## config.mk

```make
export PLATFORM = ihp-sg13g2
export DESIGN_NAME = pc_call_stack
export DESIGN_NICKNAME = d
export VERILOG_FILES = /design/src/rtl/pc_call_stack.sv
export SDC_FILE = /design/constraint.sdc
export NUM_CORES = 1
export LEC_CHECK = 0
export ABC_AREA = 1
export ABC_CLOCK_PERIOD_IN_PS = 2300
export BUFFER_PORTS_ARGS = -buffer_cell sg13g2_buf_4
export CAP_MARGIN = 20
export CORE_UTILIZATION = 35
export CTS_CLUSTER_DIAMETER = 120
export DETAILED_ROUTE_END_ITERATION = 12
export PLACE_DENSITY = 0.64
export SLEW_MARGIN = 20
export SYNTH_ARGS = -nofsm -noshare
export SYNTH_HDL_FRONTEND = slang
export SYNTH_SLANG_ARGS = --single-unit
```

## constraint.sdc

```tcl
create_clock -name i_Clk -period 2.3 [get_ports i_Clk]
set_input_delay 0.115 -clock i_Clk [delete_from_list [all_inputs] [get_ports i_Clk]]
set_output_delay 0.115 -clock i_Clk [all_outputs]
set_load 0.005 [all_outputs]
```

## src/rtl/pc_call_stack.sv

```systemverilog
// Registered program counter with jump, branch, call and return, backed by a small
// LIFO return-address stack with sticky overflow/underflow flags.
module pc_call_stack #(
  parameter int unsigned         ADDR_W      = 8,
  parameter int unsigned         STACK_DEPTH = 4,
  parameter logic [ADDR_W-1:0]   RESET_ADDR  = '0,
  localparam int unsigned        DEPTH_W     = $clog2(STACK_DEPTH + 1)
) (
  input  logic               i_Clk,
  input  logic               i_Rst,
  input  logic               i_Stall,
  input  logic [2:0]         i_Op,
  input  logic [ADDR_W-1:0]  i_Target,
  input  logic [ADDR_W-1:0]  i_Offset,
  input  logic               i_Cond,
  output logic [ADDR_W-1:0]  o_PC,
  output logic [ADDR_W-1:0]  o_Ret_Top,
  output logic [DEPTH_W-1:0] o_Depth,
  output logic               o_Overflow,
  output logic               o_Underflow
);

  localparam int unsigned        IDX_W = (STACK_DEPTH > 1) ? $clog2(STACK_DEPTH) : 1;
  localparam logic [DEPTH_W-1:0] Full  = DEPTH_W'(STACK_DEPTH);

  localparam logic [2:0] OpJmp  = 3'b001;
  localparam logic [2:0] OpBrc  = 3'b010;
  localparam logic [2:0] OpBrr  = 3'b011;
  localparam logic [2:0] OpCall = 3'b100;
  localparam logic [2:0] OpRet  = 3'b101;
  localparam logic [2:0] OpHold = 3'b110;

  logic [ADDR_W-1:0]  r_Pc;
  logic [DEPTH_W-1:0] r_Depth;
  logic               r_Overflow;
  logic               r_Underflow;
  logic [ADDR_W-1:0]  r_Stack [STACK_DEPTH];

  logic [ADDR_W-1:0]  w_Pc_Inc;
  logic [ADDR_W-1:0]  w_Pc_Next;
  logic [IDX_W-1:0]   w_Top_Idx;
  logic [IDX_W-1:0]   w_Push_Idx;
  logic               w_Push;
  logic               w_Pop;
  logic               w_Ovf_Set;
  logic               w_Unf_Set;

  assign w_Pc_Inc   = r_Pc + ADDR_W'(1);
  assign w_Top_Idx  = IDX_W'(r_Depth - DEPTH_W'(1));
  assign w_Push_Idx = IDX_W'(r_Depth);

  always_comb begin
    w_Pc_Next = w_Pc_Inc;
    w_Push    = 1'b0;
    w_Pop     = 1'b0;
    w_Ovf_Set = 1'b0;
    w_Unf_Set = 1'b0;
    case (i_Op)
      OpJmp:  w_Pc_Next = i_Target;
      OpBrc:  if (i_Cond) w_Pc_Next = i_Target;
      // Unsigned add of equal widths wraps exactly like a sign-extended add truncated.
      OpBrr:  if (i_Cond) w_Pc_Next = r_Pc + i_Offset;
      OpCall: begin
        if (r_Depth < Full) begin
          w_Push    = 1'b1;
          w_Pc_Next = i_Target;
        end else begin
          w_Ovf_Set = 1'b1;
        end
      end
      OpRet: begin
        if (r_Depth != '0) begin
          w_Pop     = 1'b1;
          w_Pc_Next = r_Stack[w_Top_Idx];
        end else begin
          w_Unf_Set = 1'b1;
        end
      end
      OpHold:  w_Pc_Next = r_Pc;
      default: w_Pc_Next = w_Pc_Inc;
    endcase
  end

  always_ff @(posedge i_Clk) begin
    if (i_Rst) begin
      r_Pc        <= RESET_ADDR;
      r_Depth     <= '0;
      r_Overflow  <= 1'b0;
      r_Underflow <= 1'b0;
    end else if (!i_Stall) begin
      r_Pc        <= w_Pc_Next;
      r_Overflow  <= r_Overflow | w_Ovf_Set;
      r_Underflow <= r_Underflow | w_Unf_Set;
      if (w_Push) begin
        r_Depth <= r_Depth + DEPTH_W'(1);
      end else if (w_Pop) begin
        r_Depth <= r_Depth - DEPTH_W'(1);
      end
    end
  end

  // Entries are not cleared on reset; the depth gate on o_Ret_Top hides stale data.
  always_ff @(posedge i_Clk) begin
    if (!i_Rst && !i_Stall && w_Push) begin
      r_Stack[w_Push_Idx] <= w_Pc_Inc;
    end
  end

  assign o_PC        = r_Pc;
  assign o_Depth     = r_Depth;
  assign o_Overflow  = r_Overflow;
  assign o_Underflow = r_Underflow;
  assign o_Ret_Top   = (r_Depth == '0) ? '0 : r_Stack[w_Top_Idx];

endmodule

```

* Yosys cells after proc, flatten, opt, wreduce, memory -nomap -nowiden
Memory sizes are Yosys's and may differ from the RTL's.
Index checks and enable logic that the tools add are counted.
** Operators by class
- Add/sub/neg operators :: 4
- Muxes and demuxes :: 18
- Bitwise operators :: 4
- Reductions and logical operators :: 9
- $lt $le $gt $ge :: 1
- Eq/ne operators :: 6
** Operators by type and width (count)
- 8-bit one-hot mux with 6 select lines :: 1
- 8-bit two-way mux :: 5
- 1-bit two-way mux :: 10
- 3-bit == test (second input constant) :: 3
- 8-bit by 1-bit adder with 8-bit output (second input constant) :: 1
- 8-bit adder :: 1
- 3-bit by 2-bit == test with 1-bit output (second input constant) :: 2
- 3-bit two-way mux :: 2
- 2-bit AND reduction :: 2
- 3-bit by 1-bit adder with 3-bit output (second input constant) :: 1
- 3-bit by 1-bit == test with 1-bit output (second input constant) :: 1
- 3-bit logical NOT :: 1
- 3-bit less-than comparator (second input constant) :: 1
- 3-bit nonzero test :: 1
- 3-bit by 1-bit subtractor with 3-bit output (second input constant) :: 1
- 1-bit logical AND :: 2
- 1-bit logical NOT :: 2
- 1-bit inverter :: 2
- 1-bit bitwise OR :: 2
- 2-bit nonzero test :: 1
** Word-level totals
- Logic and storage cells :: 47
- Memories kept :: 1
- Register bits after elaboration :: 13
- Input port bits :: 23
- RAM bits :: 32
** Memory list
- r_Stack :: depth 4, width 8, rd ports 1, clocked after memory_dff 0, wr ports 1, line 37 : logic [ADDR_W-1:0] r_Stack [STACK_DEPTH];

* Depth between registers and ports, before layout
Gate-level depths: netlist of run 1.
- Word-level depth :: 6
- Gate-level depth with buffers :: 16
- Gate-level depth less buffers :: 15

* Worst setup path before layout of run 1
Ideal clock, no wire load.
- Path kind :: flip-flop to flip-flop
- Start :: register r_Pc[0] (netlist: o_PC[0])
- End :: register r_Pc[7] (netlist: o_PC[7])
- Setup slack :: 1021 ps
- Path buffers :: 1
- Setup time :: 124 ps
- Cell stages (with the launch flop) :: 15
- Arrival :: 1156 ps
- Path through :: dfrbpq_1 buf_16 nand2_2 nor3_2 nand2_2 nor2_1 inv_1 nor2_2 nand2_1 nand2_2 nor2_1 inv_1 nor2b_1 nor3_1 a21oi_2
** Between the ends
- Cells in the longest elaborated chain, start to end :: 3
- Elaborated cells on any way between the ends :: 7
** Ends and longest elaborated chain
- start: declaration :: line 33 : logic [ADDR_W-1:0] r_Pc;
- start signal: assignment :: line 91 : r_Pc <= w_Pc_Next;
- 8-bit by 1-bit adder with 8-bit output / 8-bit adder (equally long branches) :: line 48, 62
- 8-bit two-way mux (on tied branches)
- 8-bit one-hot mux with 6 select lines (*) :: line 58 : case (i_Op)
Mark *: on every way between the ends. The rest lies on a longest branch, timed or not.
A chain may end at the register's enable or synchronous reset.

* Worst setup path after layout of run 1
- Start :: register r_Depth[1] (netlist: o_Depth[1])
- End :: output port o_Ret_Top[2]
** Between the ends
- Cells in the longest elaborated chain, start to end :: 3
- Elaborated cells on any way between the ends :: 4
** Ends and longest elaborated chain
- start: declaration :: line 34 : logic [DEPTH_W-1:0] r_Depth;
- start signal: assignment :: line 95 : r_Depth <= r_Depth + DEPTH_W'(1);
- start signal: assignment :: line 97 : r_Depth <= r_Depth - DEPTH_W'(1);
- 3-bit by 1-bit subtractor with 3-bit output
- memory 4 x 8 bit
- 8-bit two-way mux (*) :: line 113 : assign o_Ret_Top = (r_Depth == '0) ? '0 : r_Stack[w_Top_Idx];
- end: declaration :: line 17 : output logic [ADDR_W-1:0] o_Ret_Top,
Marks and branches as above.

==> results.yml, run 1 <==
final_layout:
  final_nets: 474
  diodes: 0
  area_growth_pct: 21.28
  final_cells: 452
  drive_gt1_share_pct: 17.04
  final_area_um2: 5968
worst_setup_path:
  worst-setup-path-type: "flop to output port"
  startpoint_type: "flop"
  cp-end-kind: "output port"
  crit_path_max_fanout: 8
  crit_required_ns: 2.18
  rr_startpoint: "o_Depth[1]"
  worstPathArrival_ns: 1.44
  startpoint: "o_Depth[1]"
clock_network:
  cts-root-buf: "buf_4"
  cts_max_level: 3
  clock-sinks: 45
  numCtsBuffers: 9
  path_clk_slew_ns: 0.05
  cts_tree: "built"
  cts_setup_buffers: 0
  cts_buffer_depth: 2
  clkLatencyLatePin_ns: 0.24
routing:
  via_per_inst: 5.580
  ant_nets: 0
  metal3_length_um: 5056
  finalWirelength_um: 10730
  drt-metal2-wl_um: 5485
  drc_errors: 0
  vias: 2522
  drt-initial-drc-count: 87
  wl_per_cell_um: 23.74
  dr.pass1.iters: 4
  wl_metal4_um: 185
power:
  p_leak_nw: 488.5
  total_power_mw: 1.749
  power_density_nw_per_um2: 293.0
  max-vdd-ir-drop_uv: 4782
floorplanning:
  die_w_um: 153.6
  die_area_um2: 23580
  start_util_pct: 36.75
  num_rows: 30
  core_um2: 13390
  tapCellCount: 0
  dieHeight_um: 153.6
  io_pins: 44
grt:
  gr-total-overflow: 0
  grt_max_degree: 9
  grt_antenna_before_repair: 0
  grt_pass1_wl_um: 16700
  grt_usage_pct: 6.341
  grt_pass1_vias: 2535
logic_synthesis:
  synth_area_um2: 4921
  synth_top_area_share_pct: 44.81
  synth.distinct_cells: 30
  postSynthAreaPerCell_um2: 14.22
  synth_seq_cells: 45
  synthMuxAreaShare_pct: 0
  ys_warn_count: 1
  synth_most_common_cell: "nor2_1"
  synth_area_leaders: "dfrbpq_1 45%, nor2_1 9.4%, a21oi_1 8.5%"
  synth_compound_area_share_pct: 18.17
  synth-xor-area-share_pct: 3.245
  syn_inst: 346
  yosys.area_share.simple_pct: 25.33
  synth_commonest_cells: "64 x nor2_1, 46 x a21oi_1, 45 x dfrbpq_1"
  synth-main-ff-cell: "dfrbpq_1"
  yosysSeqAreaShare_pct: 44.81
  synth_comb_area_leader: "simple AND/OR/NAND/NOR gates"
  synth_top_area_cell: "dfrbpq_1"
run:
  cap_violations: 0
sta:
  slew_viol_final: 0
  finalSetupViolCount: 0
  drv_fanout: 0
  rsz0062_at_grt: "false"
  tightest_slew_ns: 0.4167
  finalHoldViolCount: 0
  period_share_pct: 67.68
  worst_clock_skew_ns: 0.008720
  tns_ns: 0
  slew_headroom_pct: 83.38
  fin_ws_ns: 0.7434
  layout_min_cycle_time_ns: 1.557
  fmax_mhz: 642.4
place:
  placedCellCount: 439
  dp_hpwl_um: 8735
  dp_slack_ns: 0.7783
  post_dp_cell_area_um2: 5804
  port_buffers: 43
  gp_congestion: 0.4934
min_path:
  min_from: "i_Target[2]"
  hold_path_class: "input port to flop"
run_status:
  status: "completed"
==> placed cells by master (no fill, tap or decap) <==
cell / n
xor2_1: 4
a21oi_2: 2
nor2_1: 64
nand2_2: 10
nor3_2: 1
or2_1: 1
nor2_2: 9
buf_4: 52
inv_1: 47
buf_1: 13
and2_1: 3
and3_1: 1
a21oi_1: 46
nor3_1: 3
nor2b_1: 6
inv_2: 2
nand2_1: 30
a21o_1: 2
nand3b_1: 4
dlygate4sd3_1: 1
tiehi: 45
a22oi_1: 13
nand2b_2: 1
a221oi_1: 10
o21ai_1: 15
nand3_1: 10
dfrbpq_1: 45
nor4_1: 4
xnor2_1: 7
nand4_1: 1
==> sequential cells by signal, indices dropped and copies added (netlist names) <==
| name | flops |
|---|---|
| r_Stack | 32 |
| o_PC | 8 |
| o_Underflow | 1 |
| o_Depth | 3 |
| o_Overflow | 1 |
==> power breakdown <==
group          total, mW  switching (mW)  internal (mW)
sequential          1.19          0.0356           1.15
combinational      0.231           0.133         0.0983
clock              0.329           0.181          0.148
==> worst max-delay path: stages, from the launching register on <==
cell and delay, ns:
dfrbpq_1 0.27, inv_1 0.06, nor2_1 0.31, inv_1 0.13, nor2_1 0.08, nor4_1 0.06
nor2_1 0.15, buf_4 0.15
==> metal layers <==
layer	vias up	GRT usage (%)	part of all wire, %
Metal5	-	0	0.028
Metal4	2	0	1.7
Metal3	44	10.79	47
Metal2	1120	15.04	51
Metal1	1356	-	-
==> cells by family after synthesis <==
family                    Yosys count
other                               1
buffers and inverters              53
xor gates and xnor gates           11
and+or+nand+nor                   148
AOI/OAI and AO/OA                  88
DFF                                45
==> per-stage QoR <==
stage	hold WS (ns)	util (%)
after CTS	0.01821	44.44
after global routing	0.1623	44.57
after global placement	0.2721	43.35
final	0.1664	44.57
after detailed placement	0.2715	43.35
after floorplan	0.2560	-
==> worst paths after layout <==
kind | to | slack, ns | cells past startpoint
worst min-delay path | o_PC[2] | 0.17 | 3
worst max register to register | r_Stack[2][6] | 0.78 | 8
worst min register to register | o_Underflow | 0.29 | 2
worst max-delay path | o_Ret_Top[2] | 0.74 | 7
==> final cells by class <==
type                            instances  area, um2
Sequential cell                        45       2205
Timing Repair Buffer                   57      734.8
Inverter                               46      254.0
Multi-Input combinational cell        247       2301
Tie cell                               45      326.6
Clock inverter                          3      16.33
Clock buffer                            9      130.6
Fill cell                             846       7423
==> repair_timing <==
item / CTS / global route
hold buffers: 0 / 1
endpoints found under the hold margin: 0 / 1
resized for setup: 0 / 0
No activity file was read; power rests on OpenSTA's default activity.
==> run 2: changes to the inputs <==
ABC_CLOCK_PERIOD_IN_PS = 1600   (was 2300)
clock period = 1.6 ns   (was 2.3 ns; I/O delays follow)
==> results.yml, run 2 (same netlist as run 1, synthesis figures left out) <==
clock_network:
  cts-root-buf: "buf_4"
  cts_buffer_depth: 2
  clkLatencyLatePin_ns: 0.23
  clock-sinks: 45
  path_clk_slew_ns: 0.05
  numCtsBuffers: 9
  cts_tree: "built"
  cts_max_level: 3
routing:
  via_per_inst: 5.478
  wl_per_cell_um: 22.76
  finalWirelength_um: 10510
  vias: 2531
  drt-initial-drc-count: 97
  drc_errors: 0
  ant_nets: 0
  dr.pass1.iters: 4
min_path:
  min_from: "i_Target[2]"
  min_path_cells: 3
  hold_path_class: "input port to flop"
  hold_path_end: "o_PC[2]"
floorplanning:
  die_w_um: 153.6
  io_pins: 44
  die_area_um2: 23580
  start_util_pct: 36.75
  tapCellCount: 0
  dieHeight_um: 153.6
  core_um2: 13390
  num_rows: 30
final_layout:
  diodes: 0
  final_common_cell: "nor2_1"
  final_nets: 484
  layout_common_cells: "63 x nor2_1, 52 x buf_4, 47 x inv_1, 46 x a21oi_1, 45 x tiehi"
  final_cells: 462
  regMostFlops: "r_Stack"
  area_growth_pct: 23.30
  utilization_pct: 45.31
  filler_cell_count: 832
  drive_gt1_share_pct: 17.97
  final_area_um2: 6067
  largest_register_ffs: 32
grt:
  grt_pass1_wl_um: 16710
  grt_antenna_before_repair: 0
  grt_max_degree: 9
  grt_busiest_layer: "Metal2"
  metal3_usage_pct: 11.16
  grt_util_metal4_pct: 0
  gr-total-overflow: 0
  grt_usage_pct: 6.248
  grt_pass1_vias: 2681
  gr-usage-metal2_pct: 14.13
sta:
  tns_ns: 0
  worst_clock_skew_ns: 0.006479
  fmax_mhz: 705.1
  finalSetupViolCount: 0
  slew_viol_final: 0
  layout_min_cycle_time_ns: 1.418
  whs_ns: 0.1134
  drv_fanout: 0
  tightest_slew_ns: 0.3759
  period_share_pct: 88.64
  finalHoldViolCount: 0
  rsz0062_at_grt: "false"
  slew_headroom_pct: 85.01
worst_setup_path:
  worst-setup-path-type: "flop to flop"
  rr_startpoint: "o_PC[1]"
  regToRegSetupSlack_ns: 0.18
  startpoint_type: "flop"
  ff2ff_path_depth: 13
  cp-end-kind: "flop"
  worstReg2RegEnd: "o_PC[7]"
  crit_path_max_fanout: 6
  worstPathArrival_ns: 1.53
  crit_required_ns: 1.71
place:
  post_dp_cell_area_um2: 5899
  placedCellCount: 449
  gp_congestion: 0.4992
  port_buffers: 43
  dp_hpwl_um: 8645
power:
  power_density_nw_per_um2: 412.8
  p_leak_nw: 482.7
  max-vdd-ir-drop_uv: 4423
run:
  cap_violations: 0
run_status:
  status: "completed"
run 2: routing by layer:
layer	routed length (um)	vias to the layer above
Metal2	5342	1125
Metal5	0	-
Metal1	-	1378
Metal3	5067	28
Metal4	104	0
run 2: layout make-up:
class,count,area (um2),area share (%)
multi-input combinational,247,2304,37.98
clock buffer,9,130.6,2.153
inverter,46,254.0,4.187
timing repair buffer,67,829.2,13.67
clock inverter,3,16.33,0.2691
tie,45,326.6,5.383
sequential,45,2206,36.36
run 2: how the worst max path moves through the flow:
stage          startpoint      end  slack [ns]
4_1_cts           o_PC[0]  o_PC[7]        0.12
3_5_place_dp      o_PC[2]  o_PC[7]        0.14
5_1_grt           o_PC[1]  o_PC[6]      0.0008
6_report          o_PC[1]  o_PC[7]        0.18
3_3_place_gp      o_PC[1]  o_PC[7]        0.20
2_1_floorplan     o_PC[0]  o_PC[7]        0.32
run 2: power breakdown:
| part | switching [mW] | total [mW] | internal, mW |
|---|---|---|---|
| sequential | 0.0474 | 1.71 | 1.66 |
| clock | 0.258 | 0.471 | 0.213 |
| combinational | 0.184 | 0.328 | 0.145 |
| total | 0.489 | 2.50 | 2.02 |
run 2: critical path, cell delays in order, from the launching register on:
cell	delay, ns
dfrbpq_1	0.25
nand2_2	0.10
nor3_2	0.13
nand2_2	0.09
nor2_2	0.09
inv_1	0.05
nor2_2	0.07
nand2_1	0.08
nand2_2	0.09
nor2_1	0.05
inv_1	0.05
nor2b_1	0.04
nor3_1	0.14
a21oi_2	0.09
run 2: what timing repair did:
| item | in CTS | in global routing |
|---|---|---|
| hold buffers | 1 | 0 |
| setup endpoints to repair | 0 | 1 |
| endpoints found under the hold margin | 2 | 0 |
| setup buffers | 0 | 0 |
| resized for setup | 0 | 2 |
run 2: metrics by stage:
stage,worst slack [ns],total power [mW]
finish,0.1818,2.505
global route,0.0008106,2.621
CTS,0.1194,2.528
detailed placement,0.1422,2.052
global placement,0.2027,2.043
floorplan,0.3207,1.922
==> run 3: changes to the inputs <==
ABC_CLOCK_PERIOD_IN_PS = 1550   (was 1600)
clock period = 1.55 ns   (was 1.6 ns; I/O delays follow)
==> results.yml, run 3 (same netlist as run 1, synthesis figures left out) <==
run_status:
  status: "completed"
grt:
  grt_antenna_before_repair: 0
  gr-total-overflow: 0
  grt_usage_pct: 6.211
  grt_max_degree: 9
  grt_pass1_vias: 2571
  grt_pass1_wl_um: 16490
power:
  switching_power_mw: 0.5093
  max-vdd-ir-drop_uv: 4044
  clock_power_share_pct: 18.8
  p_leak_nw: 475.0
  power_density_nw_per_um2: 426.2
  swShare_pct: 19.65
  p_comb_share_pct: 13.4
  p_seq_share_pct: 67.8
  p_int_mw: 2.083
final_layout:
  register_area_um2: 2206
  multi_input_area_um2: 2308
  final_nets: 488
  layout_common_cells: "62 x nor2_1, 52 x buf_4, 47 x inv_1, 46 x a21oi_1, 45 x tiehi"
  filler_cell_count: 864
  drive_gt1_share_pct: 17.60
  utilization_pct: 45.42
  regMostFlops: "r_Stack"
  final_common_cell: "nor2_1"
  final_area_um2: 6082
  largest_register_ffs: 32
  diodes: 0
  area_growth_pct: 23.60
routing:
  wl_per_cell_um: 22.49
  drt-initial-drc-count: 97
  vias: 2521
  ant_nets: 0
  dr.pass1.iters: 4
  drt-metal2-wl_um: 5490
  metal3_length_um: 4872
  wl_metal4_um: 118
  drc_errors: 0
  via_per_inst: 5.410
  finalWirelength_um: 10480
min_path:
  min_from: "i_Target[2]"
  hold_path_class: "input port to flop"
sta:
  layout_min_cycle_time_ns: 1.378
  finalSetupViolCount: 0
  worst_clock_skew_ns: 0.005699
  tightest_slew_ns: 0.2589
  slew_headroom_pct: 89.68
  tns_ns: 0
  finalHoldViolCount: 0
  slew_viol_final: 0
  drv_fanout: 0
  period_share_pct: 88.92
  fmax_mhz: 725.6
floorplanning:
  die_area_um2: 23580
  tapCellCount: 0
  io_pins: 44
  dieHeight_um: 153.6
  start_util_pct: 36.75
  die_w_um: 153.6
  core_um2: 13390
  num_rows: 30
place:
  post_dp_cell_area_um2: 5895
  dp_hpwl_um: 8547
  port_buffers: 43
  gp_congestion: 0.4966
clock_network:
  cts-root-buf: "buf_4"
  cts_max_level: 3
  cts_buffer_depth: 2
  clock-sinks: 45
  numCtsBuffers: 9
  path_clk_slew_ns: 0.05
  cts_tree: "built"
  clkLatencyLatePin_ns: 0.23
worst_setup_path:
  worst-setup-path-type: "flop to flop"
  startpoint: "o_PC[0]"
  cp-end-kind: "flop"
  crit_required_ns: 1.66
  crit_path_max_fanout: 4
  critPathTopFamily: "simple AND/OR/NAND/NOR gates"
  path_buf_inv: 1
  regToRegSetupSlack_ns: 0.17
  worstPathArrival_ns: 1.49
  slowest_delay_ns: 0.23
  startpoint_type: "flop"
  slowest_stage: "dfrbpq_1"
  crit_chain: "nand2_2 -> inv_2 -> a21oi_2 -> nand2_2 -> nand3_1 -> nand3_1 -> nand3_1 -> nand2_2 -> nand2_2 -> nand3_1 -> nand3_1 -> nand2_1 -> nand2_2 -> a21oi_2"
  rr_startpoint: "o_PC[0]"
run:
  cap_violations: 0
run 3: cell count changes in the layout (fill, tap and decap cells not counted), sizes merged:
cell  change
buf       +4
run 3: final timing paths:
check | to | cells past startpoint
max reg2reg | o_PC[7] | 14
max | o_PC[7] | 14
min reg2reg | o_Overflow | 2
min | o_PC[2] | 3
run 3: area by class of cell:
class	count	share of cell area, %
clock buffers	9	2.148
clock inverters	3	0.2685
inverters	46	4.177
multi-input cells	247	37.95
flip-flops and latches	45	36.28
tie cells	45	5.370
repair buffers	71	13.81
run 3: layer usage:
metal   share of wire, %  track usage [%]  vias up
Metal1                 -                -     1385
Metal2                52            14.85     1107
Metal3                46            10.48       29
Metal4               1.1                0        0
Metal5                 0                0        -
run 3: repair_timing:
| action | in CTS | in global routing |
|---|---|---|
| endpoints found under the hold margin | 2 | 0 |
| endpoints found under the setup margin | 0 | 3 |
| setup buffers | 0 | 2 |
| resized for setup | 0 | 3 |
| hold buffers | 1 | 0 |
run 3: worst min-delay path, delay by kind of cell:
kind | cells | cell delay (ns)
buffers and inverters | 1 | 0.06
AOI/OAI and AO/OA | 2 | 0.19
run 3: power groups by stage:
stage / clock network (mW) / logic [mW] / registers, mW
finish: 0.486 / 0.348 / 1.76
global placement: 0 / 0.335 / 1.78
CTS: 0.499 / 0.345 / 1.76
global route: 0.544 / 0.396 / 1.76
floorplan: 0 / 0.217 / 1.77
detailed placement: 0 / 0.341 / 1.78
run 3: through the flow:
step / total power [mW] / setup slack, ns / std cells / hold WS (ns)
final: 2.592 / 0.1717 / 466 / 0.1322
after global routing: 2.705 / -0.001886 / 466 / 0.1340
after CTS: 2.602 / 0.1063 / 464 / 0.1158
after detailed placement: 2.119 / 0.1423 / 451 / 0.2317
after global placement: 2.111 / 0.1989 / 451 / 0.2304
after floorplan: 1.984 / 0.2707 / 390 / 0.2185
